`config.mk`:
```
export PLATFORM = asap7
export DESIGN_NAME = add_serial_seq_flat
export DESIGN_NICKNAME = d
export VERILOG_FILES = /design/src/rtl/add_serial_pkg.sv /design/src/rtl/add_serial_seq_if.sv /design/src/rtl/add_serial_seq_fifo.sv /design/src/rtl/add_serial_seq.sv /design/src/flat_wrapper.sv
export SDC_FILE = /design/constraint.sdc
export NUM_CORES = 1
export LEC_CHECK = 0
export BUFFER_PORTS_ARGS = -buffer_cell BUFx2_ASAP7_75t_R
export CORE_MARGIN = 1
export CORE_UTILIZATION = 49
export CORNER = BC
export CTS_CLUSTER_SIZE = 16
export DETAILED_ROUTE_END_ITERATION = 12
export GPL_TIMING_DRIVEN = 0
export PLACE_DENSITY = 0.77
export SLEW_MARGIN = 20
export SYNTH_ARGS = -nofsm -noshare
export SYNTH_HDL_FRONTEND = slang
export SYNTH_SLANG_ARGS = --single-unit
```
`constraint.sdc`:
```
# times in ps, capacitances in fF
create_clock -name clk -period 150 [get_ports clk]
set_clock_uncertainty 5 [all_clocks]
set_input_delay 7.5 -clock clk [delete_from_list [all_inputs] [get_ports clk]]
set_output_delay 7.5 -clock clk [all_outputs]
set_load 5 [all_outputs]
```
`src/rtl/add_serial_pkg.sv`:
```
// Shared types and constants for the bit-serial adder and its front-end sequencer.
package add_serial_pkg;

  localparam int ADD_W           = 8;
  localparam int ADD_LAT_DEFAULT = 9;

  typedef enum logic [2:0] {
    S_IDLE    = 3'd0,
    S_START   = 3'd1,
    S_WAIT    = 3'd2,
    S_CAPTURE = 3'd3,
    S_RELEASE = 3'd4
  } seq_state_t;

endpackage

```
`src/rtl/add_serial_seq_if.sv`:
```
// Bundle of the operand stream, adder pins, result stream and debug taps of add_serial_seq.
interface add_serial_seq_if;
  import add_serial_pkg::*;

  // Both streams use strict valid/ready: a beat transfers on a rising clk edge
  // where valid && ready; the source holds valid and data stable until then,
  // and valid never depends combinationally on ready.
  logic             in_valid;
  logic             in_ready;
  logic [ADD_W-1:0] in_a;
  logic [ADD_W-1:0] in_b;

  logic [ADD_W-1:0] add_a;
  logic [ADD_W-1:0] add_b;
  logic             add_en;
  logic [ADD_W-1:0] add_out;

  logic             res_valid;
  logic             res_ready;
  logic [ADD_W-1:0] res_sum;

  logic             busy;
  seq_state_t       state_dbg;
  logic [7:0]       fifo_level;

  modport master (
    input  in_valid, in_a, in_b, add_out, res_ready,
    output in_ready, add_a, add_b, add_en, res_valid, res_sum, busy,
           state_dbg, fifo_level
  );

  modport slave (
    output in_valid, in_a, in_b, add_out, res_ready,
    input  in_ready, add_a, add_b, add_en, res_valid, res_sum, busy,
           state_dbg, fifo_level
  );

endinterface

```
`src/rtl/add_serial_seq_fifo.sv`:
```
// Operand-pair FIFO; full is registered so the upstream ready is a flop output.
module add_serial_seq_fifo #(
  parameter int DEPTH = 2,
  parameter int W     = 16,
  parameter int AW    = $clog2(DEPTH)
) (
  input  logic         clk,
  input  logic         rst,
  input  logic         push,
  input  logic         pop,
  input  logic [W-1:0] wdata,
  output logic [W-1:0] rdata,
  output logic         full,
  output logic         empty,
  output logic [AW:0]  count
);

  logic [W-1:0]  mem [DEPTH];
  logic [AW-1:0] wptr;
  logic [AW-1:0] rptr;
  logic [AW:0]   count_q;
  logic [AW:0]   count_next;
  logic          full_q;
  logic          do_push;
  logic          do_pop;

  // A push offered while full is dropped, so stored data is never overwritten.
  assign do_push    = push && !full_q;
  assign do_pop     = pop && (count_q != '0);
  assign count_next = count_q + (AW+1)'(do_push) - (AW+1)'(do_pop);

  always_ff @(posedge clk or negedge rst) begin
    if (!rst) begin
      wptr    <= '0;
      rptr    <= '0;
      count_q <= '0;
      full_q  <= 1'b0;
    end else begin
      if (do_push) wptr <= wptr + AW'(1);
      if (do_pop)  rptr <= rptr + AW'(1);
      count_q <= count_next;
      full_q  <= (count_next == (AW+1)'(DEPTH));
    end
  end

  always_ff @(posedge clk) begin
    if (do_push) mem[wptr] <= wdata;
  end

  assign rdata = mem[rptr];
  assign full  = full_q;
  assign empty = (count_q == '0);
  assign count = count_q;

endmodule

```
`src/rtl/add_serial_seq.sv`:
```
// Sequencer in front of add_serial: buffers operand pairs, pulses the adder start/release,
// waits out the serial latency and holds the captured sum on a valid/ready result port.
module add_serial_seq
  import add_serial_pkg::*;
#(
  parameter int DEPTH   = 2,
  parameter int ADD_LAT = ADD_LAT_DEFAULT
) (
  input logic              clk,
  input logic              rst,
  add_serial_seq_if.master bus
);

  localparam int AW = $clog2(DEPTH);
  localparam int TW = $clog2(ADD_LAT);
  // START and the timer==0 WAIT cycle account for the two cycles not counted down.
  localparam logic [TW-1:0] TIMER_LOAD = TW'(ADD_LAT - 2);

  seq_state_t         state;
  seq_state_t         state_next;
  logic [TW-1:0]      timer;
  logic               res_valid_q;
  logic [ADD_W-1:0]   res_sum_q;

  logic [2*ADD_W-1:0] fifo_rdata;
  logic               fifo_full;
  logic               fifo_empty;
  logic [AW:0]        fifo_count;
  logic               fifo_pop;

  logic               add_en;
  logic [ADD_W-1:0]   add_a;
  logic [ADD_W-1:0]   add_b;
  logic               res_hs;

  add_serial_seq_fifo #(
    .DEPTH (DEPTH),
    .W     (2*ADD_W)
  ) u_fifo (
    .clk   (clk),
    .rst   (rst),
    .push  (bus.in_valid),
    .pop   (fifo_pop),
    .wdata ({bus.in_a, bus.in_b}),
    .rdata (fifo_rdata),
    .full  (fifo_full),
    .empty (fifo_empty),
    .count (fifo_count)
  );

  assign res_hs = res_valid_q && bus.res_ready;

  always_comb begin
    state_next = state;
    add_en     = 1'b0;
    add_a      = '0;
    add_b      = '0;
    fifo_pop   = 1'b0;
    case (state)
      S_IDLE: begin
        // A result being accepted this cycle frees the output register in time.
        if (!fifo_empty && (!res_valid_q || res_hs)) state_next = S_START;
      end
      S_START: begin
        add_en     = 1'b1;
        add_a      = fifo_rdata[2*ADD_W-1:ADD_W];
        add_b      = fifo_rdata[ADD_W-1:0];
        fifo_pop   = 1'b1;
        state_next = S_WAIT;
      end
      S_WAIT: begin
        if (timer == '0) state_next = S_CAPTURE;
      end
      S_CAPTURE: state_next = S_RELEASE;
      S_RELEASE: begin
        add_en     = 1'b1;
        state_next = S_IDLE;
      end
      default: state_next = S_IDLE;
    endcase
  end

  always_ff @(posedge clk or negedge rst) begin
    if (!rst) begin
      state       <= S_IDLE;
      timer       <= '0;
      res_valid_q <= 1'b0;
      res_sum_q   <= '0;
    end else begin
      state <= state_next;
      if (state == S_START) begin
        timer <= TIMER_LOAD;
      end else if (state == S_WAIT && timer != '0) begin
        timer <= timer - TW'(1);
      end
      if (state == S_CAPTURE) begin
        res_sum_q   <= bus.add_out;
        res_valid_q <= 1'b1;
      end else if (res_hs) begin
        res_valid_q <= 1'b0;
      end
    end
  end

  assign bus.in_ready   = !fifo_full;
  assign bus.add_en     = add_en;
  assign bus.add_a      = add_a;
  assign bus.add_b      = add_b;
  assign bus.res_valid  = res_valid_q;
  assign bus.res_sum    = res_sum_q;
  assign bus.busy       = (state != S_IDLE);
  assign bus.state_dbg  = state;
  assign bus.fifo_level = 8'(fifo_count);

endmodule
```
`src/flat_wrapper.sv`:
```
// flat-port wrapper written by rule: the top's interface ports become plain ports
module add_serial_seq_flat import add_serial_pkg::*;
#(
  parameter int DEPTH   = 2,
  parameter int ADD_LAT = ADD_LAT_DEFAULT
)
  (clk, rst, bus_in_valid, bus_in_a, bus_in_b, bus_add_out, bus_res_ready, bus_in_ready, bus_add_a, bus_add_b, bus_add_en, bus_res_valid, bus_res_sum, bus_busy, bus_state_dbg, bus_fifo_level);
  add_serial_seq_if bus_i ();
  input logic clk;
  input logic rst;
  input wire logic [$bits(bus_i.in_valid)-1:0] bus_in_valid;
  input wire logic [$bits(bus_i.in_a)-1:0] bus_in_a;
  input wire logic [$bits(bus_i.in_b)-1:0] bus_in_b;
  input wire logic [$bits(bus_i.add_out)-1:0] bus_add_out;
  input wire logic [$bits(bus_i.res_ready)-1:0] bus_res_ready;
  output wire logic [$bits(bus_i.in_ready)-1:0] bus_in_ready;
  output wire logic [$bits(bus_i.add_a)-1:0] bus_add_a;
  output wire logic [$bits(bus_i.add_b)-1:0] bus_add_b;
  output wire logic [$bits(bus_i.add_en)-1:0] bus_add_en;
  output wire logic [$bits(bus_i.res_valid)-1:0] bus_res_valid;
  output wire logic [$bits(bus_i.res_sum)-1:0] bus_res_sum;
  output wire logic [$bits(bus_i.busy)-1:0] bus_busy;
  output wire logic [$bits(bus_i.state_dbg)-1:0] bus_state_dbg;
  output wire logic [$bits(bus_i.fifo_level)-1:0] bus_fifo_level;
  assign bus_i.in_valid = bus_in_valid;
  assign bus_i.in_a = bus_in_a;
  assign bus_i.in_b = bus_in_b;
  assign bus_i.add_out = bus_add_out;
  assign bus_i.res_ready = bus_res_ready;
  assign bus_in_ready = bus_i.in_ready;
  assign bus_add_a = bus_i.add_a;
  assign bus_add_b = bus_i.add_b;
  assign bus_add_en = bus_i.add_en;
  assign bus_res_valid = bus_i.res_valid;
  assign bus_res_sum = bus_i.res_sum;
  assign bus_busy = bus_i.busy;
  assign bus_state_dbg = bus_i.state_dbg;
  assign bus_fifo_level = bus_i.fifo_level;
  add_serial_seq #(.DEPTH(DEPTH), .ADD_LAT(ADD_LAT)) u_core (.clk(clk), .rst(rst), .bus(bus_i));
endmodule
```
==> results.cfg, run 1 <==
[outcome]
status = finished with violations
violations = negative setup slack

[synthesis]
yosysSeqAreaShare = 0.470
netlist_top_cells_area = DFFHQNx1, DFFASRHQNx1, AO21x1
synth_top_area_frac = 0.254
ys.flop_type = DFFHQNx1
postSynthCellCount = 268
synth-seq-cells = 53
synth_area_um2 = 36.8
async_flop_share = 0.396
syn_avg_cell_area_um2 = 0.137
synth_top_area_cell = DFFHQNx1
yosys.cell_types.count = 38
yosys_warnings = 1

[cells_and_area]
layout_commonest_cell = BUFx2
final_cell_mix = BUFx2, AO21x1, DFFHQNx1, BUFx6f, INVx1
multi_input_area_um2 = 17.6
diodes = 0
nFillCells = 324
drive_above_1_share = 0.603
seqCellArea_um2 = 17.3
final_util = 0.797
finalNonFillerCells = 526
num-nets-final = 491
area_growth_pct = 55.9

[global_routing]
grt_use_m4 = 0.0260
grt_use_m3 = 0.194
grt_pass1_vias = 3053
track_usage = 0.0896
grt_start_max_net_pins = 22
grt_pass1_wl_um = 1300
grt_busiest_layer = M3
overflow = 0
grt_use_m2 = 0.184

[routing]
wl_per_cell_um = 1.65
drt_iter0_drc = 69
drc_errors = 0
dr.pass1.iters = 3
drt.antenna.violating_nets = 0
vias = 3119
via_per_inst = 5.93
totalWireLength_um = 869

[clock_network]
cts_tree = built
clkTransAtPathRegs_ps = 38
numCtsBuffers = 5
clk_latency_ps = 44
cts_sinks = 53
cts_buffer_depth = 2
root_buffer = BUFx2
cts_max_level = 2

[floorplanning]
die_area_um2 = 114
core_um2 = 71.9
die_y_um = 10.7
io_pins = 67
rows = 31
die_width_um = 10.7
start_util = 0.511

[sta]
rsz0062_at_grt = yes
period_share = 1.36
worst_pin_slew_ps = 70.2
fmax_mhz = 4910
min_period_ps = 204
setup-violations-final = 63
slew_violations = 0
setup_tns_ps = -1319
timing.slew.headroom = 0.781
hold_viol = 0
worst_slack_ps = -53.7

[placement]
port_buffers = 60
dp.cells = 415
dp_hpwl_um = 511
gp_congestion = 0.529

[min_path]
hp-class = in -> reg
hold_start = bus_res_ready

[critical_path]
crit_start = u_core.bus.state_dbg[0]
required_ps = 138
cp-start-kind = flop
cpPeakStageDelay_ps = 47
crit_top_cell = BUFx6f
criticalPathCategory = reg -> out
worstPathCellList = BUFx6f, INVx6, AND3x4, BUFx6f, OA211x2, BUFx6f
cp_slowest_cell = DFFASRHQNx1
cp_data_arrival_time_ps = 191
crit_fanout = 7
critPathCaptureType = output port
timing.rr.start = u_core.bus.state_dbg[2]

[power_and_ir_drop]
p_total_uw = 3670
p_leak_uw = 0.0367
p_int_uw = 2250
seq_power_share = 0.310
combPwrFrac = 0.622
max-vdd-ir-drop_mv = 14.4
p_sw_frac = 0.387
clkPwrFrac = 0.068
switchingPower_uw = 1420
power_density_nw_per_um2 = 64000

[run]
timing.max_cap.violations = 0
final timing paths:
kind	end	slack, ps	cells after the start
min in group asynchronous	u_core.bus.res_sum[6]	7	5
worst max-delay path	bus_add_b[4]	-54	6
max in group asynchronous	u_core.timer[1]	112	5
worst max register to register	u_core.bus.res_sum[5]	-25	7
worst min register to register	u_core.timer[3]	37	1
worst min-delay path	u_core.bus.res_valid	1	5
layer usage:
metal,routed length [um],part of all wire
M7,0,0
M6,0,0
M5,37,0.043
M4,83,0.096
M3,455,0.52
M2,293,0.34
state kept, by name (all words and copies together) (netlist names):
name and count:
u_core.bus.res_valid 1, u_core.u_fifo.mem 32, u_core.timer 4, u_core.bus.res_sum 8
u_core.u_fifo.full 1, u_core.u_fifo.count 2, u_core.u_fifo.wptr 1, u_core.bus.state_dbg 3
u_core.u_fifo.rptr 1
synth_stat cells, drive strengths merged, types with 2 or more instances:
master	count
BUF	21
AND2	24
OR3	5
DFFHQN	32
XNOR2	2
OAI21	2
XOR2	3
DFFASRHQN	21
OR5	2
AND4	4
INV	34
OR2	4
AND3	5
OA21	4
AO21	41
OA211	17
NAND2	19
NOR2	19
OR4	2
worst max-delay path: cells and delay by family (launching register included):
family	cells	cell delay, ps
buffers and inverters	4	51
flip-flops	1	47
AO/OA/AOI/OAI	1	28
AND/OR/NAND/NOR	1	19
cells by family after synthesis:
logic type,count (synthesis),synth area share
other,2,0.00238
DFF,53,0.470
buffers and inverters,55,0.0996
AOI/OAI and AO/OA,68,0.192
xor gates and xnor gates,5,0.0222
and+or+nand+nor,85,0.213
final cells by class:
class / count / share of cell area
repair buffers: 163 / 0.249
inverters: 34 / 0.0316
clock buffers: 6 / 0.00763
well taps: 62 / 0.0316
multi-input cells: 158 / 0.307
plain buffers: 21 / 0.0476
clock inverters: 2 / 0.00331
tie cells: 27 / 0.0206
flip-flops and latches: 53 / 0.302
per-stage QoR:
step	hold WS (ps)	worst slack, ps	area [um^2]
5_1_grt	-0.447	-59.4	57.3
2_1_floorplan	-14.4	-12.4	38.4
3_5_place_dp	14.1	-16.1	44.6
6_report	0.973	-53.7	57.3
3_3_place_gp	13.8	-17.1	44.6
4_1_cts	0.515	-54.5	54.6
timing repair:
action,CTS,global route
endpoints found under the setup margin,64,70
hold buffers,80,0
resized for setup,70,41
setup buffers,15,4
cloned,2,3
hold endpoints to repair,66,0
pin swaps,6,6
power by group through the flow:
stage                     Sequential (uW)  Combinational (uW)  Clock (uW)
after global routing                 1150                2350         263
after CTS                            1120                2120         248
final                                1140                2280         250
after global placement               1150                1720           0
after detailed placement             1160                1740           0
after floorplan                      1140                1440           0
Note: power is estimated with default switching activity, not from simulation.
==> run 2: changes to the inputs <==
--- a/config.mk
+++ b/config.mk
@@ -5,6 +5,7 @@
 export SDC_FILE = /design/constraint.sdc
 export NUM_CORES = 1
 export LEC_CHECK = 0
+export ABC_CLOCK_PERIOD_IN_PS = 150
 export BUFFER_PORTS_ARGS = -buffer_cell BUFx2_ASAP7_75t_R
 export CORE_MARGIN = 1
 export CORE_UTILIZATION = 49
@@ -17,3 +18,4 @@
 export SYNTH_ARGS = -nofsm -noshare
 export SYNTH_HDL_FRONTEND = slang
 export SYNTH_SLANG_ARGS = --single-unit
+export TNS_END_PERCENT = 20
==> results.cfg, run 2 (synthesis results as in run 1) <==
[outcome]
violations = negative setup slack
status = finished with violations

[placement]
gp_congestion = 0.530
dp_hpwl_um = 493
port_buffers = 60
post_dp_cell_area_um2 = 44.2

[power_and_ir_drop]
p_int_uw = 2100
p_sw_frac = 0.386
power_density_nw_per_um2 = 63700
switchingPower_uw = 1320
seq_power_share = 0.332
max-vdd-ir-drop_mv = 13.8
p_total_uw = 3420
combPwrFrac = 0.596
clkPwrFrac = 0.072
p_leak_uw = 0.0329

[floorplanning]
rows = 31
io_pins = 67
die_width_um = 10.7
core_um2 = 71.9
die_area_um2 = 114
die_y_um = 10.7
start_util = 0.511

[routing]
vias = 2969
drc_errors = 0
drt_iter0_drc = 30
via_per_inst = 5.81
dr.pass1.iters = 2
wl_per_cell_um = 1.53
totalWireLength_um = 781
drt.antenna.violating_nets = 0

[cells_and_area]
num-nets-final = 476
largest_register_ffs = 32
layout_commonest_cell = BUFx2
diodes = 0
top_register = u_core.u_fifo.mem
area_growth_pct = 46.2
drive_above_1_share = 0.566
final_cell_mix = BUFx2, AO21x1, DFFHQNx1, BUFx6f, INVx1
finalInstanceArea_um2 = 53.7

[min_path]
whs_endpoint = u_core.u_fifo.mem[0][13]
min_path_cells = 5
hold_start = bus_in_a[5]
hp-class = in -> reg

[critical_path]
cp_data_arrival_time_ps = 190
rrSetupSlack_ps = -26
timing.rr.start = u_core.bus.state_dbg[1]
r2r-end = u_core.bus.res_sum[1]
critPathCaptureType = output port
crit_fanout = 6
cp-start-kind = flop
required_ps = 138
reg2reg_depth = 6
criticalPathCategory = reg -> out

[sta]
worst_slack_ps = -52.5
timing.slew.headroom = 0.774
worst_pin_slew_ps = 72.2
setup_tns_ps = -1445
hold_viol = 0
period_share = 1.35
fmax_mhz = 4940
slew_violations = 0
rsz0062_at_grt = yes
setup-violations-final = 68
min_period_ps = 202

[global_routing]
grt_pass1_vias = 2914
grt_pass1_wl_um = 1280
overflow = 0
track_usage = 0.0874
grt_start_max_net_pins = 22

[clock_network]
cts_buffer_depth = 2
cts_max_level = 2
numCtsBuffers = 5
cts_sinks = 53
cts_tree = built
clk_latency_ps = 42
root_buffer = BUFx2
clkTransAtPathRegs_ps = 37

[run]
timing.max_cap.violations = 0
## run 2: cell types whose count changed in the layout (fill, tap and decap cells not counted), moves of 2 or more
cell,delta
BUFx3,-8
NOR2x1,+11
BUFx12f,-4
NOR2x2,-11
INVx6,-3
AND2x2,+14
BUFx4f,+2
BUFx2,-4
INVx5,+2
AND2x4,-14
## run 2: routing by layer
metal / wire [um] / vias to the layer above / track usage / share of wire
M1: - / 1198 / - / -
M2: 285 / 1565 / 0.187 / 0.36
M3: 395 / 162 / 0.183 / 0.51
M4: 67 / 44 / 0.0260 / 0.086
M5: 32 / 0 / 0.0293 / 0.041
M6: 0 / 0 / 0 / 0
M7: 0 / - / 0 / 0
## run 2: worst max-delay path: stages (launching register included)
cell	delay, ps
DFFASRHQNx1	48
BUFx6f	16
INVx5	5
AND3x4	19
BUFx6f	15
OA211x2	27
BUFx6f	15
## run 2: layout make-up
type / count / area, um^2
tie: 27 / 1.18
multi-input combinational: 158 / 16.0
timing repair buffer: 148 / 12.6
clock inverter: 2 / 0.175
fill: 334 / 18.1
tap: 62 / 1.81
buffer: 21 / 2.42
clock buffer: 6 / 0.481
inverter: 34 / 1.82
sequential: 53 / 17.3
## run 2: how the worst max path moves through the flow
stage / slack [ps] / endpoint / from / depth (start not counted)
after floorplan: -12 / u_core.u_fifo.mem[1][0] / u_core.u_fifo.full / 5
after global placement: -23 / bus_add_b[7] / u_core.bus.state_dbg[0] / 6
after detailed placement: -22 / bus_add_b[7] / u_core.bus.state_dbg[0] / 6
after CTS: -53 / bus_add_b[7] / u_core.bus.state_dbg[0] / 6
after global routing: -58 / bus_add_b[4] / u_core.bus.state_dbg[0] / 6
final: -52 / bus_add_b[4] / u_core.bus.state_dbg[0] / 6
## run 2: power by group through the flow
| stage | registers [uW] | logic [uW] | clock network [uW] |
|---|---|---|---|
| 2_1_floorplan | 1140 | 1420 | 0 |
| 3_3_place_gp | 1150 | 1710 | 0 |
| 5_1_grt | 1150 | 2110 | 259 |
| 6_report | 1140 | 2040 | 246 |
| 4_1_cts | 1130 | 2010 | 251 |
| 3_5_place_dp | 1150 | 1720 | 0 |
## run 2: per-stage QoR
| step | std cells | hold slack [ps] | worst slack (ps) | util |
|---|---|---|---|---|
| 2_1_floorplan | 293 | -14.4 | -12.4 | - |
| 3_3_place_gp | 415 | 12.5 | -22.6 | 0.616 |
| 3_5_place_dp | 415 | 12.4 | -21.9 | 0.616 |
| 4_1_cts | 511 | 4.93 | -53.0 | 0.743 |
| 5_1_grt | 511 | 4.29 | -57.6 | 0.748 |
| 6_report | 511 | 5.67 | -52.5 | 0.748 |
## run 2: what timing repair did
item                                    4_1_cts  5_1_grt
endpoints found under the setup margin       65       68
pin swaps                                     2        2
gates cloned                                  1        0
endpoints found under the hold margin        66        0
setup buffers                                 6        0
hold buffers                                 81        0
gates resized for setup                      81        4
